$ cat config.mk
export PLATFORM = ihp-sg13g2
export DESIGN_NAME = csr_reg_manager
export DESIGN_NICKNAME = d
export VERILOG_FILES = /design/src/rtl/csr_mgr_pkg.sv /design/src/rtl/csr_sat_counter.sv /design/src/rtl/csr_reg_manager.sv
export SDC_FILE = /design/constraint.sdc
export NUM_CORES = 1
export LEC_CHECK = 0
export ABC_AREA = 1
export BUFFER_PORTS_ARGS = -buffer_cell sg13g2_buf_1
export CELL_PAD_IN_SITES_DETAIL_PLACEMENT = 1
export CELL_PAD_IN_SITES_GLOBAL_PLACEMENT = 2
export CORE_MARGIN = 24
export CORE_UTILIZATION = 37
export CTS_CLUSTER_DIAMETER = 60
export DETAILED_ROUTE_END_ITERATION = 12
export PLACE_DENSITY = 0.95
export SLEW_MARGIN = 10
export SYNTH_ARGS = -nofsm -noshare
export SYNTH_HDL_FRONTEND = slang
export SYNTH_SLANG_ARGS = --single-unit
$ cat constraint.sdc
create_clock -name clk_i -period 4.1 [get_ports clk_i]
set_input_delay 0.41 -clock clk_i [delete_from_list [all_inputs] [get_ports clk_i]]
set_output_delay 0.41 -clock clk_i [all_outputs]
set_load 0.005 [all_outputs]
$ cat src/rtl/csr_mgr_pkg.sv
// Shared constants for the accelerator CSR endpoint.
// CTRL and BUSYCNT sit directly after the RW and RO windows.
// CTRL read layout: bit0 busy, bit1 done_sticky; write bit0 starts a run.
package csr_mgr_pkg;

  localparam int BUSY_BIT  = 0;
  localparam int DONE_BIT  = 1;
  localparam int START_BIT = 0;

  function automatic int ctrl_addr(input int num_rw, input int num_ro);
    return num_rw + num_ro;
  endfunction

  function automatic int busycnt_addr(input int num_rw, input int num_ro);
    return num_rw + num_ro + 1;
  endfunction

endpackage

$ cat src/rtl/csr_sat_counter.sv
// Saturating up-counter with synchronous clear (clear has priority).
// Latency: count visible one cycle after inc/clr.
// Backpressure: none; holds at all-ones once saturated.
module csr_sat_counter #(
  parameter int Width = 32
) (
  input  logic             clk_i,
  input  logic             rst_ni,
  input  logic             inc_i,
  input  logic             clr_i,
  output logic [Width-1:0] count_o
);

  logic [Width-1:0] count_q;

  // Count up on inc, stop at all-ones, clear on request
  always_ff @(posedge clk_i) begin
    if (!rst_ni) begin
      count_q <= '0;
    end else if (clr_i) begin
      count_q <= '0;
    end else if (inc_i && (count_q != '1)) begin
      count_q <= count_q + Width'(1);
    end
  end

  assign count_o = count_q;

endmodule

$ cat src/rtl/csr_reg_manager.sv
// Accelerator CSR endpoint: RW config regs, RO status, CTRL (start/busy/done), busy-cycle counter.
// Latency: read response one cycle after accept; writes visible one cycle after accept.
// Backpressure: one request outstanding; ready low while a response waits, writes stall while busy.
module csr_reg_manager
  import csr_mgr_pkg::*;
#(
  parameter int  NumRwCsr      = 4,
  parameter int  NumRoCsr      = 2,
  parameter int  RegDataWidth  = 32,
  localparam int TotalRegCount = NumRwCsr + NumRoCsr + 2,
  localparam int RegAddrWidth  = $clog2(TotalRegCount)
) (
  input  logic                                   clk_i,
  input  logic                                   rst_ni,
  input  logic [RegAddrWidth-1:0]                csr_addr_i,
  input  logic [RegDataWidth-1:0]                csr_wr_data_i,
  input  logic                                   csr_wr_en_i,
  input  logic                                   csr_req_valid_i,
  output logic                                   csr_req_ready_o,
  output logic [RegDataWidth-1:0]                csr_rd_data_o,
  output logic                                   csr_rsp_valid_o,
  input  logic                                   csr_rsp_ready_i,
  output logic [NumRwCsr-1:0][RegDataWidth-1:0]  csr_reg_rw_set_o,
  input  logic [NumRoCsr-1:0][RegDataWidth-1:0]  csr_reg_ro_set_i,
  output logic                                   acc_start_o,
  input  logic                                   acc_busy_i,
  input  logic                                   acc_done_i
);

  localparam logic [RegAddrWidth-1:0] CtrlAddr    = RegAddrWidth'(ctrl_addr(NumRwCsr, NumRoCsr));
  localparam logic [RegAddrWidth-1:0] BusyCntAddr = RegAddrWidth'(busycnt_addr(NumRwCsr, NumRoCsr));

  logic [NumRwCsr-1:0][RegDataWidth-1:0] rw_q;
  logic [RegDataWidth-1:0]               rd_data_q;
  logic [RegDataWidth-1:0]               rd_next;
  logic [RegDataWidth-1:0]               busy_cnt;
  logic                                  rsp_valid_q;
  logic                                  start_q;
  logic                                  start_pulse_q;
  logic                                  done_q;
  logic                                  busy;
  logic                                  accept;
  logic                                  wr_acc;
  logic                                  rd_acc;
  logic                                  is_ctrl;
  logic                                  start_wr;
  logic                                  ctrl_rd;

  // start_q bridges the gap between the start write and the accelerator raising busy
  assign busy            = acc_busy_i | start_q;
  assign csr_req_ready_o = !rsp_valid_q && !(csr_wr_en_i && busy);
  assign accept          = csr_req_valid_i && csr_req_ready_o;
  assign wr_acc          = accept && csr_wr_en_i;
  assign rd_acc          = accept && !csr_wr_en_i;
  assign is_ctrl         = (csr_addr_i == CtrlAddr);
  assign start_wr        = wr_acc && is_ctrl && csr_wr_data_i[START_BIT];
  assign ctrl_rd         = rd_acc && is_ctrl;

  // Read data mux; unmapped addresses fall through to zero
  always_comb begin
    rd_next = '0;
    for (int i = 0; i < NumRwCsr; i++) begin
      if (csr_addr_i == RegAddrWidth'(i)) rd_next = rw_q[i];
    end
    for (int j = 0; j < NumRoCsr; j++) begin
      if (csr_addr_i == RegAddrWidth'(NumRwCsr + j)) rd_next = csr_reg_ro_set_i[j];
    end
    if (is_ctrl) begin
      rd_next[BUSY_BIT] = busy;
      rd_next[DONE_BIT] = done_q;
    end
    if (csr_addr_i == BusyCntAddr) rd_next = busy_cnt;
  end

  // Configuration register writes; other addresses ignore write data
  always_ff @(posedge clk_i) begin
    if (!rst_ni) begin
      rw_q <= '0;
    end else begin
      for (int i = 0; i < NumRwCsr; i++) begin
        if (wr_acc && (csr_addr_i == RegAddrWidth'(i))) rw_q[i] <= csr_wr_data_i;
      end
    end
  end

  // Read response: capture on accept, hold data stable until the consumer takes it
  always_ff @(posedge clk_i) begin
    if (!rst_ni) begin
      rsp_valid_q <= 1'b0;
      rd_data_q   <= '0;
    end else if (rd_acc) begin
      rsp_valid_q <= 1'b1;
      rd_data_q   <= rd_next;
    end else if (rsp_valid_q && csr_rsp_ready_i) begin
      rsp_valid_q <= 1'b0;
    end
  end

  // Start pulse, pending-start flag and sticky done (a new done beats a clearing read)
  always_ff @(posedge clk_i) begin
    if (!rst_ni) begin
      start_q       <= 1'b0;
      start_pulse_q <= 1'b0;
      done_q        <= 1'b0;
    end else begin
      start_pulse_q <= start_wr;
      if (start_wr) begin
        start_q <= 1'b1;
      end else if (acc_busy_i) begin
        start_q <= 1'b0;
      end
      if (acc_done_i) begin
        done_q <= 1'b1;
      end else if (ctrl_rd) begin
        done_q <= 1'b0;
      end
    end
  end

  csr_sat_counter #(
    .Width (RegDataWidth)
  ) u_busy_cnt (
    .clk_i   (clk_i),
    .rst_ni  (rst_ni),
    .inc_i   (acc_busy_i),
    .clr_i   (start_wr),
    .count_o (busy_cnt)
  );

  assign csr_rd_data_o    = rd_data_q;
  assign csr_rsp_valid_o  = rsp_valid_q;
  assign csr_reg_rw_set_o = rw_q;
  assign acc_start_o      = start_pulse_q;

endmodule

==> results of run 1 <==
[cells by family (layout without fill, tap and decap cells)]
group	Yosys count	after routing	share of synthesized area
compound gates	433	433	0.246
xor+xnor	1	1	0.000850
buf+inv	168	513	0.0654
flops	196	196	0.562
other cells	1	196	0.000425
simple gates	242	242	0.126
[worst register-to-register path, stage by stage (launching register included)]
cell      delay, ns
dfrbpq_1       0.23
nand2_2        0.10
nor3_2         0.13
nand4_1        0.22
nor3_2         0.14
nand4_1        0.25
nor3_2         0.12
nand4_1        0.42
nand2_2        0.26
buf_1          0.22
nor2_1         0.12
or2_1          0.13
and2_1         0.08
[cell usage after synthesis, drive strengths merged (3+ instances only)]
cell type	instances
buf	82
and3	15
a22oi	43
nand4	6
nor3	20
dfrbpq	196
o21ai	165
nor4	3
and4	7
nor2	52
nand3	14
nand2	80
a21oi	189
and2	5
nor2b	35
inv	86
a221oi	36
[layer usage]
| metal | wire length, µm | vias to the layer above | part of all wire |
|---|---|---|---|
| Metal4 | 1810 | 2 | 0.032 |
| Metal1 | - | 4699 | - |
| Metal2 | 28700 | 4521 | 0.51 |
| Metal3 | 25400 | 211 | 0.45 |
| Metal5 | 10 | - | 0.00018 |
[power by group through the flow]
stage / clock [mW] / sequential [mW] / combinational [mW]
after floorplan: 0 / 2.68 / 0.112
after global placement: 0 / 2.69 / 0.217
after detailed placement: 0 / 2.69 / 0.221
after CTS: 1.77 / 2.66 / 0.222
after global routing: 1.85 / 2.67 / 0.252
final: 1.76 / 2.66 / 0.225
[path summary, 6_finish.rpt]
check	endpoint	slack, ns	depth (start not counted)
max	u_busy_cnt.count_o[8]$_SDFFE_PP0P_	1.58	12
min	csr_rsp_valid_o$_SDFFE_PN0P_	0.24	3
min reg2reg	csr_reg_rw_set_o[32]$_SDFFE_PN0P_	0.31	2
max reg2reg	u_busy_cnt.count_o[8]$_SDFFE_PP0P_	1.58	12
[registers in the layout, indices dropped and copies added (netlist names)]
register            flops
start_q                 1
csr_rd_data_o          32
csr_rsp_valid_o         1
csr_reg_rw_set_o      128
acc_start_o             1
done_q                  1
u_busy_cnt.count_o     32
[metrics by stage]
stage	setup slack (ns)	hold slack, ns	power (mW)	instance area, µm²	std cells
CTS	1.59	0.222	4.65	22100	1581
detailed placement	1.62	0.296	2.91	20600	1528
global placement	1.65	0.291	2.90	20600	1528
global route	1.30	0.205	4.77	22100	1581
finish	1.58	0.236	4.65	22100	1581
floorplan	2.53	0.274	2.79	18500	1236
[final cells by class]
cell class | count | share of cell area
Multi-Input combinational cell | 676 | 0.288
Tie cell | 196 | 0.0644
Clock buffer | 49 | 0.0681
Clock inverter | 4 | 0.000985
Sequential cell | 196 | 0.435
Timing Repair Buffer | 374 | 0.123
Inverter | 86 | 0.0213
==> results.tsv, run 1 <==
stage	metric	value	unit
clock_tree	total clock buffers created by CTS	49	
clock_tree	clock buffer depth	3	
detailed_routing	Post-DRT Antenna Nets	0	
layout	Final Core Density	0.487	
global_route	first-pass GRT wire length	80200	µm
worst_hold_path	hold_sp	csr_rsp_ready_i	
clock_tree	clk root buf	buf_8	
layout	fin nets	1685	
pwr	P_int	3.87	mW
worst_setup_path	Critical path buffers and inverters	1	
worst_setup_path	CP arrival	2.79	ns
worst_setup_path	critical-path cell list	nand2_2 -> nor3_2 -> nand4_1 -> nor3_2 -> nand4_1 -> nor3_2 -> nand4_1 -> nand2_2 -> buf_1 -> nor2_1 -> or2_1 -> and2_1	
worst_setup_path	CP peak stage delay	0.42	ns
worst_setup_path	Top Family by Delay on Critical Path	simple AND/OR/NAND/NOR gates	
detailed_routing	via count	9433	
layout	Reg area	9600	µm²
clock_tree	H-tree Lvls	5	
timing	Max-slew headroom	0.813	
floorplan	number of top-level pins	269	
pwr	Clock power frac	0.378	
synth	YS warnings	1	
pwr	Logic pwr share	0.048	
layout	share of cells above drive strength 1	0.0411	
worst_hold_path	worst min path class	input port to flop	
pwr	switching pwr	0.772	mW
detailed_routing	DRT Pass-1 Iters	5	
synth	Mapped Cells	1041	
timing	clock skew	0.0202	ns
global_route	GR Util Metal4	0.00244	
timing	Max Clk Rate	0.397	GHz
synth	Post-Syn Area	17100	µm²
floorplan	Well Taps	0	
floorplan	Die Ht	263	µm
worst_setup_path	CP max stage cell	nand4_1	
placed_design	PortBufs	268	
global_route	initial antenna violation count	0	
pwr	VDD IR max	3.56	mV
synth	leading area contributor after synthesis	dfrbpq_1	
synth	Area contributors post-synth	dfrbpq_1 (56%), a21oi_1 (10%), o21ai_1 (8.8%)	
worst_setup_path	crit path from	u_busy_cnt.count_o[0]$_SDFFE_PP0P_	
global_route	GR Layer Usage Metal2	0.254	
status	failing checks	max-fanout violations	
clock_tree	CTS tree	done	
detailed_routing	wire per inst	35.4	µm
detailed_routing	final wirelength	55900	µm
layout	n_diodes	0	
clock_tree	CTS sink count	196	
floorplan	Core Footprint	45400	µm²
timing	min cycle time layout	2.52	ns
pwr	PwrDens	210	nW/µm²
timing	setup tns final	0	ns
timing	Pins Over Slew Limit	0	
synth	Synth Flop Type	dfrbpq_1	
clock_tree	post-CTS setup buffers	0	
synth	sequential fraction of the synthesis area	0.562	
floorplan	Die ar.	69100	µm²
layout	commonest cells after routing, fill and taps aside	buf_1 (374), dfrbpq_1 (196), tiehi (196), a21oi_1 (189), o21ai_1 (165)	
global_route	total grt overflow	0	
global_route	Metal3 Resource Use GR	0.172	
worst_setup_path	Critical Path RT	4.37	ns
pwr	P_leak	1400	nW
worst_setup_path	RR Startpoint	u_busy_cnt.count_o[0]$_SDFFE_PP0P_	
global_route	Total GRT Usage	0.105	
pwr	Flop pwr share	0.574	
timing	max-fanout violation count	1	
timing	RSZ-0062 raised after global routing	false	
layout	footprint of the multi-input gates	6360	µm²
worst_setup_path	CP Class	flop to flop	
timing	final-report hold violation count	0	
layout	commonest non-fill, non-tap cell in the layout	buf_1	
clock_tree	CTS hold repair buffers	0	
clock_tree	Post-CTS Resized	0	
pwr	sw frac	0.166	
synth	post-synth top area share	0.562	
timing	worst-margin pin slew	0.470	ns
layout	filler cell count	3251	
synth	Netlist cell types	31	
detailed_routing	Iteration-0 DRC Markers	572	
floorplan	row count	56	
synth	Syn Area/Cell	16.4	µm²
layout	area delta synth->final	29.3	%
detailed_routing	vias per inst	5.97	
placed_design	Detail Placement HPWL	45600	µm
worst_setup_path	worst-path fanout max	8	
floorplan	Die W	263	µm
detailed_routing	Remaining DRCs	0	
global_route	pin count of the biggest net entering global routing	17	
floorplan	Initial Util	0.376	
synth	#FFs+latches synth	196	
placed_design	RD Place Congestion	0.588	
global_route	number of global-route vias before repair	9978	
timing	Final Cycle Share	0.615	
worst_setup_path	critical path endpoint category	flop	
timing	Final setup viols	0	
flow_run	max-cap violation count	0	
worst_setup_path	critical path startpoint category	flop	
clock_tree	Worst-Skew Late Latency	0.38	ns
global_route	busiest grt layer	Metal2	
clock_tree	Worst-path clk slew	0.03	ns
status	status	complete, but fails checks	
(Power assumes the default switching activity.)
==> run 2, diff against run 1 <==
--- a/config.mk
+++ b/config.mk
@@ -10,10 +10,10 @@
 export CELL_PAD_IN_SITES_DETAIL_PLACEMENT = 1
 export CELL_PAD_IN_SITES_GLOBAL_PLACEMENT = 2
 export CORE_MARGIN = 24
-export CORE_UTILIZATION = 37
+export CORE_UTILIZATION = 31
 export CTS_CLUSTER_DIAMETER = 60
 export DETAILED_ROUTE_END_ITERATION = 12
-export PLACE_DENSITY = 0.95
+export PLACE_DENSITY = 0.86
 export SLEW_MARGIN = 10
 export SYNTH_ARGS = -nofsm -noshare
 export SYNTH_HDL_FRONTEND = slang
==> constraint.sdc (replaced) <==
create_clock -name clk_i -period 2.3 [get_ports clk_i]
set_input_delay 0.23 -clock clk_i [delete_from_list [all_inputs] [get_ports clk_i]]
set_output_delay 0.23 -clock clk_i [all_outputs]
set_load 0.005 [all_outputs]
==> run 2 against run 1 <==
  * Largest power group unchanged
  * Register-to-register slack worse by 1.3 ns
  * Final cell count up 1.3%
  * Non-clock buffer count is 20 higher
  * Die area is 16% higher
  * The flow still finishes with violations (max-fanout violations)
  * Critical endpoint is now u_busy_cnt.count_o[2]$_SDFFE_PP0P_
==> results.tsv, run 2 (same netlist as run 1, synthesis figures left out) <==
stage	metric	value	unit
status	status	complete, but fails checks	
status	failing checks	max-fanout violations	
pwr	VDD IR max	6.18	mV
clock_tree	Worst-path clk slew	0.03	ns
floorplan	Core Footprint	54100	µm²
layout	area delta synth->final	30.4	%
timing	Final setup viols	0	
worst_setup_path	Critical Path RT	2.55	ns
worst_setup_path	CP Class	flop to flop	
timing	max-fanout violation count	1	
clock_tree	clock buffer depth	3	
clock_tree	post-CTS setup buffers	0	
worst_setup_path	critical path endpoint category	flop	
floorplan	row count	61	
global_route	initial antenna violation count	1	
detailed_routing	via count	9321	
pwr	switching pwr	1.44	mW
timing	Max Clk Rate	0.492	GHz
detailed_routing	DRT Pass-1 Iters	5	
timing	final-report hold violation count	0	
pwr	Clock power frac	0.383	
detailed_routing	Remaining DRCs	0	
worst_hold_path	Hold Path End	done_q$_SDFFE_PN0P_	
floorplan	Well Taps	0	
layout	n_diodes	0	
timing	min cycle time layout	2.03	ns
layout	max FFs per register	128	
placed_design	dpl cells	1548	
clock_tree	total clock buffers created by CTS	49	
timing	Max-slew headroom	0.848	
worst_setup_path	critical path startpoint category	flop	
layout	Non-Filler Instances	1601	
clock_tree	CTS hold repair buffers	0	
placed_design	pre-CTS setup slack	0.289	ns
floorplan	Die Ht	283	µm
floorplan	number of top-level pins	269	
clock_tree	Worst-Skew Late Latency	0.39	ns
timing	Final Cycle Share	0.883	
worst_setup_path	crit path from	u_busy_cnt.count_o[0]$_SDFFE_PP0P_	
worst_hold_path	hold_sp	acc_done_i	
detailed_routing	Post-DRT Antenna Nets	0	
floorplan	Initial Util	0.316	
detailed_routing	wire per inst	36.0	µm
worst_setup_path	R2R cell count	13	
layout	commonest non-fill, non-tap cell in the layout	buf_1	
clock_tree	CTS tree	done	
global_route	total grt overflow	0	
layout	Final Instance Area	22300	µm²
placed_design	Detail Placement HPWL	46800	µm
pwr	sw frac	0.173	
worst_hold_path	worst min path class	input port to flop	
floorplan	Die W	283	µm
global_route	Total GRT Usage	0.0928	
worst_setup_path	Reg2Reg Setup Slack	0.27	ns
placed_design	RD Place Congestion	0.573	
clock_tree	clk root buf	buf_8	
global_route	pin count of the biggest net entering global routing	17	
pwr	total power	8.35	mW
detailed_routing	final wirelength	57700	µm
pwr	PwrDens	375	nW/µm²
layout	share of cells above drive strength 1	0.0475	
worst_setup_path	RR Startpoint	u_busy_cnt.count_o[0]$_SDFFE_PP0P_	
pwr	Flop pwr share	0.569	
layout	fin nets	1705	
timing	min setup slack post-route	0.269	ns
worst_setup_path	Critical R2R Capture	u_busy_cnt.count_o[2]$_SDFFE_PP0P_	
placed_design	Post-DP Area	20800	µm²
timing	clock skew	0.0114	ns
worst_hold_path	Hold Path Depth	3	
global_route	number of global-route vias before repair	9982	
pwr	P_leak	1940	nW
layout	commonest cells after routing, fill and taps aside	buf_1 (383), dfrbpq_1 (196), tiehi (196), a21oi_1 (189), o21ai_1 (165)	
timing	RSZ-0062 raised after global routing	false	
pwr	P_int	6.91	mW
placed_design	PortBufs	268	
detailed_routing	vias per inst	5.82	
clock_tree	H-tree Lvls	5	
flow_run	max-cap violation count	0	
clock_tree	Post-CTS Resized	0	
pwr	Logic pwr share	0.049	
floorplan	Die ar.	80000	µm²
worst_setup_path	CP arrival	2.28	ns
detailed_routing	Iteration-0 DRC Markers	503	
timing	Pins Over Slew Limit	0	
clock_tree	CTS sink count	196	
timing	setup tns final	0	ns
global_route	first-pass GRT wire length	81800	µm
timing	worst-margin pin slew	0.382	ns
worst_setup_path	worst-path fanout max	8	
[run 2: cell types whose count changed in the layout (fill, tap and decap cells not counted)]
| cell | before | now |
|---|---|---|
| buf_1 | 374 | 383 |
| buf_2 | 0 | 10 |
| buf_8 | 33 | 34 |
[run 2: area by class of cell]
| class | instances | area [µm²] |
|---|---|---|
| Clock buffer | 49 | 1500 |
| Clock inverter | 4 | 21.8 |
| Fill cell | 3910 | 31800 |
| Inverter | 86 | 472 |
| Multi-Input combinational cell | 676 | 6360 |
| Sequential cell | 196 | 9600 |
| Tie cell | 196 | 1420 |
| Timing Repair Buffer | 394 | 2890 |
[run 2: power groups by stage]
stage	sequential (mW)	clock, mW	combinational [mW]
3_5_place_dp	4.79	0	0.403
6_report	4.75	3.19	0.407
4_1_cts	4.75	3.23	0.405
5_1_grt	4.75	3.37	0.458
2_1_floorplan	4.78	0	0.199
3_3_place_gp	4.79	0	0.397
[run 2: worst max path at each step]
stage	endpoint	slack (ns)	cells after the start
CTS	u_busy_cnt.count_o[2]$_SDFFE_PP0P_	0.28	12
finish	u_busy_cnt.count_o[2]$_SDFFE_PP0P_	0.27	13
global route	u_busy_cnt.count_o[2]$_SDFFE_PP0P_	0.04	12
detailed placement	csr_reg_rw_set_o[125]$_SDFFE_PN0P_	0.29	10
global placement	u_busy_cnt.count_o[15]$_SDFFE_PP0P_	0.35	13
floorplan	u_busy_cnt.count_o[29]$_SDFFE_PP0P_	0.73	13
[run 2: through the flow]
stage	utilization	hold WS, ns
2_1_floorplan	-	0.274
3_3_place_gp	0.383	0.288
3_5_place_dp	0.383	0.295
4_1_cts	0.412	0.0210
5_1_grt	0.412	0.0347
6_report	0.412	0.0483
[run 2: worst max-delay path: stages, from the launching register on]
cell	delay (ns)
dfrbpq_1	0.22
nand2_2	0.09
nor3_2	0.11
nand4_1	0.22
nor3_2	0.15
nand4_1	0.22
nor3_2	0.10
nand4_1	0.14
nand2_2	0.10
buf_1	0.19
buf_1	0.15
nor2_1	0.07
nor2_1	0.08
nor3_1	0.05
[run 2: routing by layer]
metal,track usage,routed length [µm],vias to the layer above
Metal1,-,-,4748
Metal3,0.155,26700,173
Metal4,0.00314,1450,0
Metal2,0.219,29600,4400
Metal5,0,0,-
==> run 3, diff against run 2 <==
--- a/config.mk
+++ b/config.mk
@@ -9,9 +9,9 @@
 export BUFFER_PORTS_ARGS = -buffer_cell sg13g2_buf_1
 export CELL_PAD_IN_SITES_DETAIL_PLACEMENT = 1
 export CELL_PAD_IN_SITES_GLOBAL_PLACEMENT = 2
-export CORE_MARGIN = 24
 export CORE_UTILIZATION = 31
 export CTS_CLUSTER_DIAMETER = 60
+export CTS_CLUSTER_SIZE = 5
 export DETAILED_ROUTE_END_ITERATION = 12
 export PLACE_DENSITY = 0.86
 export SLEW_MARGIN = 10
==> run 3 against run 2 <==
  * The run still ends with max-fanout violations unresolved
  * Sequential share of layout area barely moved
  * Final cell count is essentially flat
  * Global-route usage is 0.71 points higher
  * Largest cell class unchanged
  * Register-to-register slack got worse by 0.02 ns
  * Routed wire length fell by 3.6%
  * Die area down 9.0%
  * Total power is 0.12% lower
==> results.tsv, run 3 (same netlist as run 1, synthesis figures left out) <==
stage	metric	value	unit
layout	Reg area	9600	µm²
timing	min cycle time layout	2.05	ns
layout	commonest cells after routing, fill and taps aside	buf_1 (381), dfrbpq_1 (196), tiehi (196), a21oi_1 (189), o21ai_1 (165)	
layout	fin nets	1704	
worst_hold_path	worst min path class	input port to flop	
pwr	switching pwr	1.43	mW
pwr	VDD IR max	8.48	mV
flow_run	max-cap violation count	0	
worst_setup_path	Critical Path RT	2.54	ns
clock_tree	CTS tree	done	
timing	Max-slew headroom	0.823	
detailed_routing	wire per inst	34.8	µm
floorplan	Die Ht	270	µm
detailed_routing	via count	9438	
global_route	Total GRT Usage	0.0999	
floorplan	Well Taps	0	
detailed_routing	DRT Pass-1 Iters	4	
layout	area delta synth->final	30.5	%
clock_tree	clk root buf	buf_8	
timing	worst-margin pin slew	0.443	ns
worst_setup_path	RR Startpoint	u_busy_cnt.count_o[0]$_SDFFE_PP0P_	
worst_setup_path	CP Class	flop to flop	
worst_setup_path	CP arrival	2.29	ns
timing	final hold slack	0.0594	ns
clock_tree	Post-CTS Resized	0	
worst_setup_path	critical path startpoint category	flop	
global_route	number of global-route vias before repair	10100	
timing	setup tns final	0	ns
floorplan	Die ar.	72800	µm²
floorplan	Initial Util	0.316	
clock_tree	H-tree Lvls	5	
clock_tree	Worst-path clk slew	0.03	ns
worst_setup_path	CP peak stage delay	0.23	ns
clock_tree	CTS sink count	196	
detailed_routing	vias per inst	5.90	
detailed_routing	Metal2 WL	28400	µm
timing	RSZ-0062 raised after global routing	false	
pwr	Logic pwr share	0.049	
detailed_routing	Metal4 WL post-DR	1470	µm
worst_setup_path	crit path from	u_busy_cnt.count_o[0]$_SDFFE_PP0P_	
pwr	P_int	6.91	mW
detailed_routing	Remaining DRCs	0	
worst_setup_path	CP max stage cell	nand4_1	
pwr	Flop pwr share	0.569	
layout	max FFs per register	128	
detailed_routing	Metal3 wire length	25700	µm
status	failing checks	max-fanout violations	
timing	Pins Over Slew Limit	0	
timing	Final setup viols	0	
status	status	complete, but fails checks	
worst_setup_path	R2R cell count	12	
floorplan	Core Footprint	54000	µm²
worst_setup_path	Reg2Reg Setup Slack	0.25	ns
timing	Max Clk Rate	0.487	GHz
detailed_routing	Iteration-0 DRC Markers	519	
timing	Final Cycle Share	0.892	
layout	share of cells above drive strength 1	0.0481	
clock_tree	post-CTS setup buffers	0	
placed_design	PortBufs	268	
layout	footprint of the multi-input gates	6360	µm²
clock_tree	total clock buffers created by CTS	49	
floorplan	number of top-level pins	269	
pwr	PwrDens	374	nW/µm²
floorplan	row count	61	
clock_tree	CTS hold repair buffers	0	
placed_design	Detail Placement HPWL	44700	µm
timing	clock skew	0.00523	ns
detailed_routing	final wirelength	55600	µm
timing	final-report hold violation count	0	
detailed_routing	Post-DRT Antenna Nets	0	
layout	filler cell count	3903	
placed_design	RD Place Congestion	0.587	
layout	commonest non-fill, non-tap cell in the layout	buf_1	
global_route	total grt overflow	0	
pwr	sw frac	0.171	
global_route	pin count of the biggest net entering global routing	17	
global_route	initial antenna violation count	0	
global_route	first-pass GRT wire length	81000	µm
clock_tree	Worst-Skew Late Latency	0.38	ns
pwr	P_leak	1930	nW
layout	n_diodes	0	
pwr	Clock power frac	0.382	
worst_setup_path	critical-path cell list	nand2_2 -> nor3_2 -> nand4_1 -> nor3_2 -> nand4_1 -> nor3_2 -> nand4_1 -> nand2_2 -> buf_1 -> buf_1 -> nor2b_1 -> nor3_1	
floorplan	Die W	270	µm
worst_setup_path	critical path endpoint category	flop	
timing	max-fanout violation count	1	
worst_setup_path	worst-path fanout max	8	
worst_setup_path	Worst Setup EP	u_busy_cnt.count_o[2]$_SDFFE_PP0P_	
worst_setup_path	Critical R2R Capture	u_busy_cnt.count_o[2]$_SDFFE_PP0P_	
clock_tree	clock buffer depth	3	
run 3: changes by cell type in the layout (fill, tap and decap cells not counted), sizes merged:
cell,delta
buf,-1
run 3: cell type report:
cell class / count / share of cell area
clock buffers: 49 / 0.0675
clock inverters: 4 / 0.000977
inverters: 86 / 0.0212
multi-input cells: 676 / 0.285
flip-flops and latches: 196 / 0.431
tie cells: 196 / 0.0638
repair buffers: 393 / 0.130
run 3: worst max-delay path, delay by kind of cell, from the launching register on:
kind | cells | cell delay (ns)
simple gates | 10 | 1.32
flops | 1 | 0.22
buf+inv | 2 | 0.36
run 3: routing by layer:
layer / share of wire / vias to the layer above / GRT usage
Metal1: - / 4746 / -
Metal2: 0.51 / 4534 / 0.238
Metal3: 0.46 / 158 / 0.165
Metal4: 0.026 / 0 / 0.00319
Metal5: 0 / - / 0
run 3: worst min path at each step:
| stage | from | end | slack [ns] | cells after the start |
|---|---|---|---|---|
| floorplan | u_busy_cnt.count_o[6]$_SDFFE_PP0P_ | u_busy_cnt.count_o[6]$_SDFFE_PP0P_ | 0.27 | 2 |
| global placement | u_busy_cnt.count_o[6]$_SDFFE_PP0P_ | u_busy_cnt.count_o[6]$_SDFFE_PP0P_ | 0.29 | 2 |
| detailed placement | u_busy_cnt.count_o[6]$_SDFFE_PP0P_ | u_busy_cnt.count_o[6]$_SDFFE_PP0P_ | 0.29 | 2 |
| finish | csr_rsp_ready_i | csr_rsp_valid_o$_SDFFE_PN0P_ | 0.06 | 3 |
| global route | csr_rsp_ready_i | csr_rsp_valid_o$_SDFFE_PN0P_ | 0.03 | 3 |
| CTS | csr_rsp_ready_i | csr_rsp_valid_o$_SDFFE_PN0P_ | 0.03 | 3 |
run 3: stage by stage:
stage	cell area [µm²]	utilization	power [mW]	std cells	setup slack, ns
2_1_floorplan	18500	-	4.98	1236	0.727
3_3_place_gp	20800	0.384	5.19	1547	0.218
3_5_place_dp	20800	0.384	5.19	1547	0.153
4_1_cts	22300	0.413	8.36	1600	0.259
5_1_grt	22300	0.413	8.56	1600	0.0188
6_report	22300	0.413	8.34	1600	0.249
run 3: power by group through the flow:
| stage | Sequential [mW] | Clock, mW | Combinational [mW] |
|---|---|---|---|
| after floorplan | 4.78 | 0 | 0.199 |
| after global placement | 4.79 | 0 | 0.399 |
| after detailed placement | 4.79 | 0 | 0.404 |
| after CTS | 4.75 | 3.21 | 0.406 |
| after global routing | 4.75 | 3.35 | 0.460 |
| final | 4.75 | 3.18 | 0.408 |
